--- src/rtl/retire_trace_capture_if.sv ---
// Trace record stream from the retirement monitor to a host/UART dumper.
// A record transfers on any rising edge where trace_valid and trace_ready are both 1;
// while trace_valid=1 and trace_ready=0 every payload signal holds stable.
interface retire_trace_capture_if;
  logic        trace_valid;
  logic        trace_ready;
  logic [31:0] trace_pc;
  logic [31:0] trace_instr;
  logic        trace_wen;
  logic [4:0]  trace_waddr;
  logic [31:0] trace_wdata;

  modport master (
    output trace_valid, trace_pc, trace_instr, trace_wen, trace_waddr, trace_wdata,
    input  trace_ready
  );

  modport slave (
    input  trace_valid, trace_pc, trace_instr, trace_wen, trace_waddr, trace_wdata,
    output trace_ready
  );
endinterface

--- src/rtl/retire_trace_capture.sv ---
// Retirement monitor: detects instruction boundaries on the core IR, packs
// {pc, instr, last reg write} into a record and buffers it for a stream consumer.
module retire_trace_capture #(
  parameter int          DEPTH     = 16,
  parameter logic [31:0] PC_OFFSET = 32'd8,
  parameter int          CNT_W     = 16,
  localparam int         AW        = $clog2(DEPTH)
) (
  input  logic                     clk,
  input  logic                     reset,
  input  logic                     capture_en,
  input  logic [31:0]              ir_out,
  input  logic [31:0]              pc_out,
  input  logic                     rf_we,
  input  logic [4:0]               rf_waddr,
  input  logic [31:0]              rf_wdata,
  retire_trace_capture_if.master   trace,
  output logic [AW:0]              fifo_level,
  output logic [CNT_W-1:0]         drop_cnt
);

  typedef struct packed {
    logic [31:0] pc;
    logic [31:0] instr;
    logic        wen;
    logic [4:0]  waddr;
    logic [31:0] wdata;
  } rec_t;

  localparam logic [AW:0] FULL_LVL = (AW + 1)'(DEPTH);

  logic [31:0]      r_prev_instr;
  logic             r_acc_wen;
  logic [4:0]       r_acc_waddr;
  logic [31:0]      r_acc_wdata;
  rec_t             r_mem [DEPTH];
  logic [AW-1:0]    r_wptr;
  logic [AW-1:0]    r_rptr;
  logic [AW:0]      r_level;
  logic [CNT_W-1:0] r_drop;

  logic w_bnd, w_wr, w_push, w_pop, w_full, w_valid, w_accept, w_drop;
  rec_t w_rec, w_head;

  assign w_bnd    = (ir_out != r_prev_instr);
  assign w_wr     = rf_we && (rf_waddr != 5'd0);
  assign w_full   = (r_level == FULL_LVL);
  assign w_valid  = (r_level != '0);
  assign w_push   = w_bnd && capture_en;
  assign w_pop    = w_valid && trace.trace_ready;
  // A full FIFO still accepts a push when the head leaves on the same edge.
  assign w_accept = w_push && (!w_full || w_pop);
  assign w_drop   = w_push && w_full && !w_pop;

  // The same-cycle write closes out the current record and wins over the accumulator.
  always_comb begin
    w_rec       = '0;
    w_rec.pc    = pc_out - PC_OFFSET;
    w_rec.instr = r_prev_instr;
    w_rec.wen   = w_wr || r_acc_wen;
    w_rec.waddr = w_wr ? rf_waddr : r_acc_waddr;
    w_rec.wdata = w_wr ? rf_wdata : r_acc_wdata;
  end

  always_ff @(posedge clk) begin
    if (reset) begin
      r_prev_instr <= '0;
      r_acc_wen    <= 1'b0;
      r_acc_waddr  <= '0;
      r_acc_wdata  <= '0;
      r_wptr       <= '0;
      r_rptr       <= '0;
      r_level      <= '0;
      r_drop       <= '0;
    end else begin
      if (w_bnd) begin
        r_prev_instr <= ir_out;
        r_acc_wen    <= 1'b0;
        r_acc_waddr  <= '0;
        r_acc_wdata  <= '0;
      end else if (w_wr) begin
        r_acc_wen    <= 1'b1;
        r_acc_waddr  <= rf_waddr;
        r_acc_wdata  <= rf_wdata;
      end
      if (w_accept) r_wptr <= r_wptr + 1'b1;
      if (w_pop)    r_rptr <= r_rptr + 1'b1;
      case ({w_accept, w_pop})
        2'b10:   r_level <= r_level + 1'b1;
        2'b01:   r_level <= r_level - 1'b1;
        default: r_level <= r_level;
      endcase
      if (w_drop && (r_drop != '1)) r_drop <= r_drop + 1'b1;
    end
  end

  always_ff @(posedge clk) begin
    if (w_accept && !reset) r_mem[r_wptr] <= w_rec;
  end

  // Payload is forced to zero while empty so stale entries never leak out.
  assign w_head            = w_valid ? r_mem[r_rptr] : '0;
  assign trace.trace_valid = w_valid;
  assign trace.trace_pc    = w_head.pc;
  assign trace.trace_instr = w_head.instr;
  assign trace.trace_wen   = w_head.wen;
  assign trace.trace_waddr = w_head.waddr;
  assign trace.trace_wdata = w_head.wdata;
  assign fifo_level        = r_level;
  assign drop_cnt          = r_drop;

endmodule

--- src/flat_wrapper.sv ---
// flat-port wrapper written by rule: the top's interface ports become plain ports
module retire_trace_capture_flat 
#(
  parameter int          DEPTH     = 16,
  parameter logic [31:0] PC_OFFSET = 32'd8,
  parameter int          CNT_W     = 16,
  localparam int         AW        = $clog2(DEPTH)
)
  (clk, reset, capture_en, ir_out, pc_out, rf_we, rf_waddr, rf_wdata, fifo_level, drop_cnt, trace_trace_valid, trace_trace_pc, trace_trace_instr, trace_trace_wen, trace_trace_waddr, trace_trace_wdata, trace_trace_ready);
  retire_trace_capture_if trace_i ();
  input  logic clk;
  input  logic reset;
  input  logic capture_en;
  input  logic [31:0] ir_out;
  input  logic [31:0] pc_out;
  input  logic rf_we;
  input  logic [4:0] rf_waddr;
  input  logic [31:0] rf_wdata;
  output logic [AW:0] fifo_level;
  output logic [CNT_W-1:0] drop_cnt;
  output wire logic [$bits(trace_i.trace_valid)-1:0] trace_trace_valid;
  output wire logic [$bits(trace_i.trace_pc)-1:0] trace_trace_pc;
  output wire logic [$bits(trace_i.trace_instr)-1:0] trace_trace_instr;
  output wire logic [$bits(trace_i.trace_wen)-1:0] trace_trace_wen;
  output wire logic [$bits(trace_i.trace_waddr)-1:0] trace_trace_waddr;
  output wire logic [$bits(trace_i.trace_wdata)-1:0] trace_trace_wdata;
  input wire logic [$bits(trace_i.trace_ready)-1:0] trace_trace_ready;
  assign trace_trace_valid = trace_i.trace_valid;
  assign trace_trace_pc = trace_i.trace_pc;
  assign trace_trace_instr = trace_i.trace_instr;
  assign trace_trace_wen = trace_i.trace_wen;
  assign trace_trace_waddr = trace_i.trace_waddr;
  assign trace_trace_wdata = trace_i.trace_wdata;
  assign trace_i.trace_ready = trace_trace_ready;
  retire_trace_capture #(.DEPTH(DEPTH), .PC_OFFSET(PC_OFFSET), .CNT_W(CNT_W)) u_core (.clk(clk), .reset(reset), .capture_en(capture_en), .ir_out(ir_out), .pc_out(pc_out), .rf_we(rf_we), .rf_waddr(rf_waddr), .rf_wdata(rf_wdata), .trace(trace_i), .fifo_level(fifo_level), .drop_cnt(drop_cnt));
endmodule
--- config.mk ---
export PLATFORM = asap7
export DESIGN_NAME = retire_trace_capture_flat
export DESIGN_NICKNAME = d
export VERILOG_FILES = /design/src/rtl/retire_trace_capture_if.sv /design/src/rtl/retire_trace_capture.sv /design/src/flat_wrapper.sv
export SDC_FILE = /design/constraint.sdc
export NUM_CORES = 1
export LEC_CHECK = 0
export BUFFER_PORTS_ARGS = -buffer_cell BUFx4_ASAP7_75t_R
export CAP_MARGIN = 20
export CORE_AREA = 1 1 55.7 55.9
export CORNER = WC
export DETAILED_ROUTE_END_ITERATION = 10
export DIE_AREA = 0 0 56.7 56.9
export GPL_TIMING_DRIVEN = 0
export HOLD_SLACK_MARGIN = 8.0
export PLACE_DENSITY_LB_ADDON = 0.15
export SYNTH_ARGS = -nofsm -noshare
export SYNTH_HDL_FRONTEND = slang
export SYNTH_SLANG_ARGS = --single-unit
--- constraint.sdc ---
# times in ps, capacitances in fF
create_clock -name clk -period 1990 [get_ports clk]
set_clock_uncertainty 15 [all_clocks]
set_input_delay 99.5 -clock clk [delete_from_list [all_inputs] [get_ports clk]]
set_output_delay 99.5 -clock clk [all_outputs]
set_load 2 [all_outputs]
==> reports/qor.txt, run 1 <==
P_leak: 18200 nW
Main synth FF type: DFFHQNx1
row cnt: 203
worst vdd ir: 1.13 mV
GRT overflow: 0
Layout area overhead: 8.95%
M2 WL: 15900 µm
CP arrival: 1099 ps
TritonCTS buffer count: 103
first-pass GRT wire length: 55100 µm
Setup WS post-layout: 997 ps
CP Class: reg -> reg
vias in the first global route: 76100
Setup TNS: 0 ps
IO Count: 230
Die X: 56.7 µm
Initial Util: 39.8%
post-synth top area cell: DFFHQNx1
Worst Hold Depth: 4
Fillers: 15000
max incr delay on CP: 120 ps
worst hold endpoint: u_core.r_prev_instr[28]
drt pass-1 iters: 4
Post-Layout Cell Count: 10400
Mapped Area: 0.00119 mm²
Clock Sinks: 1735
M4 wire len: 4450 µm
M3 WL post-DR: 19400 µm
Clock Latency Late Sink: 153 ps
via count: 89200
pin count of the biggest net entering global routing: 23
Synth cell types: 38
Tmin final: 993 ps
syn avg cell area: 0.129 µm²
CTS clk-pin slew, worst paths: 22 ps
Worst R2R Setup Slack: 997 ps
Critical R2R Launch: u_core.r_prev_instr[13]
syn nets: 9382
count leader, synth: DFFHQNx1
Worst setup EP type: flop
fmax: 1010 MHz
PostCTS Resize Cnt: 0
hold crit path type: in -> reg
CTS tree: done
final hold viol count: 0
worst endpoint required time: 2096 ps
worst rel slew slack: 21.6%
Worst-Margin Slew: 251 ps
PwrDens: 2270 mW/mm²
synth top area cells: DFFHQNx1 42%, OA21x2 12%, NAND2x1 12%
Crit-path slowest cell: DFFHQNx1
critical path, cell by cell: XNOR2x2 > OR4x1 > NOR2x1 > AND4x1 > BUFx3 > OR3x1 > BUFx2 > BUFx3 > BUFx2 > OA21x2
Core ar.: 0.00300 mm²
Yosys warning count: 1
top post-synthesis cells by count: 1735 x DFFHQNx1, 1580 x NAND2x1, 1373 x OA21x2
dpl cells: 10100
Port Buffers: 227
top cell type's share of synthesized area: 42.4%
Die Y-Extent: 56.9 µm
DR iter-0 viols: 1663
outcome: completed
DRC violations left: 0
R2R cell count: 10
unrepaired setup endpoints after global routing: false
Post-DP Area: 0.00123 mm²
FFs w/ async S/R, synth: 0%
routed len/inst: 3.94 µm
DRT Wirelength: 40900 µm
DP Wirelength: 30200 µm
Yosys reg bits: 1735
Vias/cell: 8.57
CTS H-tree lvls: 3
design area: 0.00130 mm²
Tcrit/Tclk final: 49.9%
post-route ant nets: 0
Setup violations, final: 0
Slew Limit Fails: 0
MaxCap Viol Count: 0
clock buffer depth: 3
Diodes inserted: 0
Layout Nets: 9818
RePlAce Congestion: 0.610
sequential share of the synthesized area: 42.4%
die footprint: 0.00323 mm²
worst hold start: ir_out[28]
r2r endpoint: u_core.r_mem[8][34]
clk root buf: BUFx16f
Worst Setup Start Kind: flop
Max FO, Critical Path: 10
share of cells above drive strength 1: 46.7%
Post-Synthesis Cells: 9274
pre-CTS setup slack: 1001 ps
Total GRT Usage: 14.7%
## kinds of logic after synthesis
logic type / share of synthesized area [%]
AO/OA/AOI/OAI: 27.3
adder cells (fa/ha/maj): 0.0342
buffers and inverters: 7.68
flip-flops: 42.4
XOR/XNOR: 0.753
AND/OR/NAND/NOR: 21.8
## layout by cell type, fill, tap and decap left out, types with 51 or more instances in the layout
cell      count
INVx1       655
OA211x2     814
DFFHQNx1   1735
AND3x1       73
OR2x2       326
XNOR2x2      51
NOR2x1       51
AND2x2      625
NAND2x1    1580
OAI21x1     208
AOI21x1     349
AO21x1      273
BUFx24      107
OR3x1       242
BUFx4       234
BUFx2       914
OA21x2     1373
## state kept, by name, summed over array words and instances, names as in the netlist, named ones only
name / count
u_core.r_prev_instr: 32
u_core.r_mem: 1632
u_core.r_wptr: 4
u_core.drop_cnt: 16
u_core.r_rptr: 4
u_core.fifo_level: 5
u_core.r_acc_wen: 1
u_core.r_acc_wdata: 32
u_core.r_acc_waddr: 5
## timing repair
item / in CTS / in global routing
setup buffers: 0 / 0
hold endpoints to repair: 54 / 0
hold buffers: 102 / 0
endpoints found under the setup margin: 0 / 0
## metal layers
metal / global-route usage (%) / part of all wire (%)
M2: 33.9 / 39
M7: 0 / 0
M3: 29.8 / 47
M4: 5.42 / 11
M6: 0.0797 / 0.11
M5: 2.54 / 2.7
## report_power, final
part	internal (W)	total, W	switching (W)	leakage [nW]
combinational	0.000524	0.00109	0.000550	11600
sequential	0.00100	0.00108	0.0000688	5310
clock	0.000485	0.000793	0.000307	1250
## worst max-delay path by stage
stage | cells after the start | slack (ps) | start | endpoint
final | 10 | 997 | u_core.r_prev_instr[13] | u_core.r_mem[8][34]
after global routing | 10 | 961 | u_core.r_prev_instr[13] | u_core.r_mem[8][34]
after CTS | 10 | 986 | u_core.r_prev_instr[13] | u_core.r_mem[8][34]
after detailed placement | 11 | 1001 | ir_out[13] | u_core.r_mem[8][34]
after global placement | 11 | 999 | ir_out[13] | u_core.r_mem[8][31]
after floorplan | 13 | 1225 | u_core.r_prev_instr[15] | u_core.fifo_level[3]
## through the flow
step	total power (W)	hold WS (ps)	util, %
5_1_grt	0.00302	19.0	43.4
3_5_place_dp	0.00218	62.0	41.2
4_1_cts	0.00295	8.52	43.4
2_1_floorplan	0.00186	59.4	-
6_report	0.00295	32.4	43.4
3_3_place_gp	0.00217	61.2	41.2
## area by class of cell
type | count | area (µm²) | area share (%)
multi-input combinational | 6038 | 595 | 45.8
sequential | 1735 | 506 | 38.9
buffer | 846 | 62.9 | 4.84
clock buffer | 165 | 54.6 | 4.21
timing repair buffer | 331 | 30.9 | 2.38
inverter | 655 | 28.6 | 2.21
tap | 611 | 17.8 | 1.37
clock inverter | 24 | 3.37 | 0.259
## critical path: cells and delay by family, from the launching register on
| kind | cells | cell delay [ps] |
|---|---|---|
| DFF | 1 | 120 |
| xor gates and xnor gates | 1 | 81 |
| AOI/OAI and AO/OA | 1 | 56 |
| and+or+nand+nor | 4 | 271 |
| buffers and inverters | 4 | 357 |
No activity file was read; power rests on OpenSTA's default activity.
==> inputs of run 2 (changes only) <==
==> constraint.sdc (replaced) <==
# times in ps, capacitances in fF
create_clock -name clk -period 810 [get_ports clk]
set_clock_uncertainty 15 [all_clocks]
set_input_delay 40.5 -clock clk [delete_from_list [all_inputs] [get_ports clk]]
set_output_delay 40.5 -clock clk [all_outputs]
set_load 2 [all_outputs]
==> run 2 against run 1 <==
Against the previous run:
- count of clock-buffer cells in the layout stayed put
- routed wire length grew 0.64%
- clock power grew 150%
- critical path type unchanged
- critical endpoint is now u_core.r_mem[2][31]
- largest cell class unchanged
- largest power group unchanged
==> reports/qor.txt, run 2 (same netlist as run 1, synthesis figures left out) <==
Total GRT Usage: 14.8% (was 14.7%)
Core ar.: 0.00300 mm² (unchanged)
final hold viol count: 0 (unchanged)
Post-Layout Cell Count: 10600 (was 10400)
drt pass-1 iters: 6 (was 4)
Port Buffers: 227 (unchanged)
most frequent cells in the layout: 1717 x DFFHQNx1, 1580 x NAND2x1, 1373 x OA21x2 (was 1735 x DFFHQNx1, 1580 x NAND2x1, 1373 x OA21x2)
P_leak: 18600 nW (was 18200 nW)
R2R cell count: 9 (was 10)
Vias/cell: 8.49 (was 8.57)
Worst Setup Start Kind: flop (unchanged)
Diodes inserted: 0 (unchanged)
clock buffer depth: 3 (unchanged)
DP Wirelength: 30200 µm (unchanged)
Tmin final: 808 ps (was 993 ps)
Largest register FFs: 1632 (unchanged)
top flop regs: u_core.r_mem (1632), u_core.r_acc_wdata (32), u_core.r_prev_instr (32) (unchanged)
Worst Hold Depth: 5 (was 4)
CP Class: reg -> reg (unchanged)
outcome: completed (unchanged)
dpl cells: 10100 (unchanged)
vias in the first global route: 77400 (was 76100)
clk root buf: BUFx16f (unchanged)
routed len/inst: 3.87 µm (was 3.94 µm)
pin count of the biggest net entering global routing: 23 (unchanged)
Worst setup EP type: flop (unchanged)
row cnt: 203 (unchanged)
CTS clk-pin slew, worst paths: 23 ps (was 22 ps)
fmax: 1240 MHz (was 1010 MHz)
design area: 0.00132 mm² (was 0.00130 mm²)
Final Core Density: 44.0% (was 43.4%)
Biggest register: u_core.r_mem (unchanged)
Worst R2R Setup Slack: 2 ps (was 997 ps)
Tcrit/Tclk final: 99.7% (was 49.9%)
Layout Nets: 10000 (was 9818)
Max FO, Critical Path: 10 (unchanged)
share of cells above drive strength 1: 48.1% (was 46.7%)
DRT Wirelength: 41200 µm (was 40900 µm)
first-pass GRT wire length: 55600 µm (was 55100 µm)
unrepaired setup endpoints after global routing: true (was false)
via count: 90300 (was 89200)
IO Count: 230 (unchanged)
DR iter-0 viols: 1606 (was 1663)
Post-DP Area: 0.00123 mm² (unchanged)
die footprint: 0.00323 mm² (unchanged)
Setup violations, final: 0 (unchanged)
TritonCTS buffer count: 103 (unchanged)
hold crit path type: in -> reg (unchanged)
CP arrival: 914 ps (was 1099 ps)
PwrDens: 5510 mW/mm² (was 2270 mW/mm²)
CTS H-tree lvls: 3 (unchanged)
Fillers: 15000 (unchanged)
GRT overflow: 0 (unchanged)
post-route ant nets: 0 (unchanged)
Initial Util: 39.8% (unchanged)
MaxCap Viol Count: 0 (unchanged)
CTS tree: done (unchanged)
Worst-Margin Slew: 234 ps (was 251 ps)
most common cell after layout, fill and taps aside: DFFHQNx1 (unchanged)
worst endpoint required time: 916 ps (was 2096 ps)
Slew Limit Fails: 0 (unchanged)
Clock Sinks: 1735 (unchanged)
worst vdd ir: 2.77 mV (was 1.13 mV)
Layout area overhead: 10.6% (was 8.95%)
Die Y-Extent: 56.9 µm (unchanged)
Clock Latency Late Sink: 154 ps (was 153 ps)
DRC violations left: 0 (unchanged)
Die X: 56.7 µm (unchanged)
RePlAce Congestion: 0.610 (unchanged)
worst rel slew slack: 26.9% (was 21.6%)
## run 2: cell types whose count changed in the layout (fill, tap and decap cells not counted), sizes merged
cell	before	now
BUF	1342	1573
## run 2: metrics by stage
step	power [W]	setup TNS (ps)	worst slack (ps)	hold slack, ps
finish	0.00727	0	2.13	30.5
global route	0.00743	-2.74	-2.41	23.2
CTS	0.00725	-22.2	-6.30	8.93
detailed placement	0.00532	-70413	-179	62.0
global placement	0.00531	-76997	-180	61.2
floorplan	0.00454	0	44.6	36.4
## run 2: final timing paths
path	from	to
setup / recovery	u_core.r_prev_instr[18]	u_core.r_mem[2][31]
hold / removal	pc_out[17]	u_core.r_mem[14][87]
setup reg to reg	u_core.r_prev_instr[18]	u_core.r_mem[2][31]
hold reg to reg	u_core.r_mem[8][58]	u_core.r_mem[8][58]
## run 2: where the power goes
group / internal (W) / switching (W) / total [W]
clock network: 0.00119 / 0.000756 / 0.00195
registers: 0.00246 / 0.000168 / 0.00263
logic: 0.00131 / 0.00136 / 0.00269
## run 2: area by class of cell
cell class                 instances  area (µm²)  area share (%)
clock inverter                    24        3.37           0.255
timing repair buffer             564        48.0            3.64
sequential                      1735         506            38.4
inverter                         655        28.7            2.17
multi-input combinational       6038         595            45.1
tap                              611        17.8            1.35
clock buffer                     165        54.6            4.14
buffer                           844        65.2            4.94
## run 2: worst max-delay path, cell delays in order (launching register included)
cell	delay, ps
DFFHQNx2	119
XNOR2x2	68
OR4x1	73
OR2x2	42
OR4x1	72
BUFx6f	44
NAND3x1	78
BUFx2	103
BUFx2	85
OA21x2	51
## run 2: per-layer routing
metal | wire length, µm | global-route usage (%) | vias up
M1 | - | - | 32000
M2 | 16100 | 34.1 | 52100
M3 | 19600 | 30.0 | 5581
M4 | 4360 | 5.44 | 563
M5 | 1090 | 2.54 | 22
M6 | 34 | 0.0797 | 0
M7 | 0 | 0 | -
## run 2: repair_timing
item | in CTS | in global routing
endpoints found under the setup margin | 1347 | 148
pin swaps | 2 | 4
resized for setup | 142 | 35
hold buffers | 323 | 0
setup buffers | 10 | 2
endpoints found under the hold margin | 472 | 0
gates cloned | 0 | 0
==> inputs of run 3 (changes only) <==
--- a/config.mk
+++ b/config.mk
@@ -9,10 +9,10 @@
 export CAP_MARGIN = 20
 export CORE_AREA = 1 1 55.7 55.9
 export CORNER = WC
+export CTS_BUF_LIST = BUFx16f_ASAP7_75t_R
 export DETAILED_ROUTE_END_ITERATION = 10
 export DIE_AREA = 0 0 56.7 56.9
 export GPL_TIMING_DRIVEN = 0
-export HOLD_SLACK_MARGIN = 8.0
 export PLACE_DENSITY_LB_ADDON = 0.15
 export SYNTH_ARGS = -nofsm -noshare
 export SYNTH_HDL_FRONTEND = slang
==> run 3 against run 2 <==
Against the previous run:
- sequential cell count did not move
- worst setup slack better by 1.1 ps
- critical path depth increased by 2
- clock power down 23%
- combinational power about the same
- design area shrank 1.6%
- register-to-register slack is essentially flat
- critical endpoint is now u_core.r_mem[6][35]
- utilization shrank 0.70 points
- global-route usage about the same
- cell count shrank 0.47%
- die area is the same
- sequential power barely moved
==> reports/qor.txt, run 3 (same netlist as run 1, synthesis figures left out) <==
outcome: completed (unchanged)
max incr delay on CP: 124 ps (was 119 ps)
Largest register FFs: 1632 (unchanged)
critical path, cell by cell: XNOR2x2 > OR4x1 > NOR2x1 > AND4x2 > BUFx6f > BUFx3 > OR3x1 > BUFx2 > BUFx3 > BUFx2 > OA21x2 (was XNOR2x2 > OR4x1 > OR2x2 > OR4x1 > BUFx6f > NAND3x1 > BUFx2 > BUFx2 > OA21x2)
Die Y-Extent: 56.9 µm (unchanged)
top flop regs: u_core.r_mem (1632), u_core.r_acc_wdata (32), u_core.r_prev_instr (32) (unchanged)
Layout area overhead: 8.86% (was 10.6%)
start point of the critical path: u_core.r_prev_instr[23] (was u_core.r_prev_instr[18])
Worst R2R Setup Slack: 3 ps (was 2 ps)
final hold viol count: 0 (unchanged)
Worst Setup Start Kind: flop (unchanged)
Biggest register: u_core.r_mem (unchanged)
Clock Latency Late Sink: 150 ps (was 154 ps)
CP arrival: 906 ps (was 914 ps)
Post-DP Area: 0.00123 mm² (unchanged)
routed len/inst: 3.88 µm (was 3.87 µm)
Crit-path slowest cell: DFFHQNx2 (unchanged)
M2 WL: 16000 µm (was 16100 µm)
Setup violations, final: 0 (unchanged)
Worst setup EP type: flop (unchanged)
Tmin final: 807 ps (was 808 ps)
pre-CTS setup slack: -179 ps (unchanged)
Worst-Margin Slew: 222 ps (was 234 ps)
Port Buffers: 227 (unchanged)
share of cells above drive strength 1: 47.7% (was 48.1%)
most common cell after layout, fill and taps aside: DFFHQNx1 (unchanged)
GRT overflow: 0 (unchanged)
first-pass GRT wire length: 55400 µm (was 55600 µm)
Core ar.: 0.00300 mm² (unchanged)
drt pass-1 iters: 5 (was 6)
Fillers: 15000 (about the same)
Vias/cell: 8.52 (was 8.49)
Clock Sinks: 1735 (unchanged)
Die X: 56.7 µm (unchanged)
CTS clk-pin slew, worst paths: 25 ps (was 23 ps)
DRT Wirelength: 41100 µm (was 41200 µm)
worst hold endpoint: u_core.r_mem[10][100] (was u_core.r_mem[14][87])
vias in the first global route: 77000 (was 77400)
CP Class: reg -> reg (unchanged)
RePlAce Congestion: 0.610 (unchanged)
hold_ws: 21.3 ps (was 30.5 ps)
dpl cells: 10100 (unchanged)
P_leak: 18100 nW (was 18600 nW)
unrepaired setup endpoints after global routing: false (was true)
R2R cell count: 11 (was 9)
Buf/Inv on CP: 5 (was 3)
IO Count: 230 (unchanged)
most frequent cells in the layout: 1718 x DFFHQNx1, 1580 x NAND2x1, 1373 x OA21x2 (was 1717 x DFFHQNx1, 1580 x NAND2x1, 1373 x OA21x2)
total power: 0.00682 W (was 0.00727 W)
M3 WL post-DR: 19500 µm (was 19600 µm)
via count: 90200 (was 90300)
r2r endpoint: u_core.r_mem[6][35] (was u_core.r_mem[2][31])
hold crit path type: in -> reg (unchanged)
worst hold start: pc_out[30] (was pc_out[17])
worst vdd ir: 2.62 mV (was 2.77 mV)
Tcrit/Tclk final: 99.6% (was 99.7%)
Initial Util: 39.8% (unchanged)
pin count of the biggest net entering global routing: 23 (unchanged)
DR iter-0 viols: 1791 (was 1606)
Worst Hold Depth: 4 (was 5)
post-route ant nets: 0 (unchanged)
row cnt: 203 (unchanged)
CTS tree: done (unchanged)
DRC violations left: 0 (unchanged)
Critical R2R Launch: u_core.r_prev_instr[23] (was u_core.r_prev_instr[18])
clk root buf: BUFx16f (unchanged)
Total GRT Usage: 14.8% (about the same)
MaxCap Viol Count: 0 (unchanged)
Layout Nets: 9999 (was 10000)
Slew Limit Fails: 0 (unchanged)
DP Wirelength: 30200 µm (unchanged)
Setup WS post-layout: 3.27 ps (was 2.13 ps)
crit-path leading delay family: buffers and inverters (was simple AND/OR/NAND/NOR gates)
Diodes inserted: 0 (unchanged)
fmax: 1240 MHz (about the same)
design area: 0.00130 mm² (was 0.00132 mm²)
TritonCTS buffer count: 103 (unchanged)
PwrDens: 5250 mW/mm² (was 5510 mW/mm²)
Post-Layout Cell Count: 10600 (about the same)
Max FO, Critical Path: 10 (unchanged)
worst rel slew slack: 30.7% (was 26.9%)
clock buffer depth: 3 (unchanged)
M4 wire len: 4450 µm (was 4360 µm)
die footprint: 0.00323 mm² (unchanged)
CTS H-tree lvls: 3 (unchanged)
worst endpoint required time: 909 ps (was 916 ps)
## run 3: layer usage
layer  vias to the layer above  track usage [%]  part of all wire (%)
M6                           2            0.165                  0.18
M4                         594             5.49                    11
M5                          43             2.66                   2.8
M3                        5785             29.9                    47
M7                           -                0                     0
M2                       51900             33.8                    39
M1                       31900                -                     -
## run 3: repair_timing
action                                  CTS  global route
setup endpoints to repair              1420           202
pin swaps                                 2             0
gates resized for setup                 129            33
hold buffers                            272             0
setup buffers                            14             0
endpoints found under the hold margin   337             0
## run 3: worst max path at each step
stage / endpoint / slack, ps / cells past startpoint
2_1_floorplan: u_core.fifo_level[3] / 45 / 13
3_3_place_gp: u_core.r_mem[8][31] / -180 / 10
3_5_place_dp: u_core.r_mem[8][34] / -179 / 10
4_1_cts: u_core.r_mem[12][96] / -4 / 10
5_1_grt: u_core.r_mem[12][96] / 0.4 / 10
6_report: u_core.r_mem[6][35] / 3 / 11
## run 3: area by class of cell
| class | instances | area [µm²] | share of cell area [%] |
|---|---|---|---|
| buffer | 843 | 64.9 | 5.00 |
| clock inverter | 81 | 6.40 | 0.493 |
| multi-input combinational | 6038 | 595 | 45.8 |
| timing repair buffer | 515 | 44.4 | 3.42 |
| tap | 611 | 17.8 | 1.37 |
| inverter | 655 | 28.7 | 2.21 |
| sequential | 1735 | 506 | 39.0 |
| clock buffer | 108 | 34.6 | 2.67 |
## run 3: through the flow
step,setup TNS [ps],util (%)
2_1_floorplan,0,-
3_3_place_gp,-76997,41.2
3_5_place_dp,-70413,41.2
4_1_cts,-16.9,43.3
5_1_grt,0,43.3
6_report,0,43.3
## run 3: tightest hold or removal path, cell delays in order
cell and delay (ps):
BUFx4 35, OA21x2 25, OR2x4 58, OA21x2 40
## run 3: power breakdown
group,switching (W),internal (W)
clock network,0.000756,0.000743
registers,0.000168,0.00246
logic,0.00136,0.00131
total,0.00228,0.00451
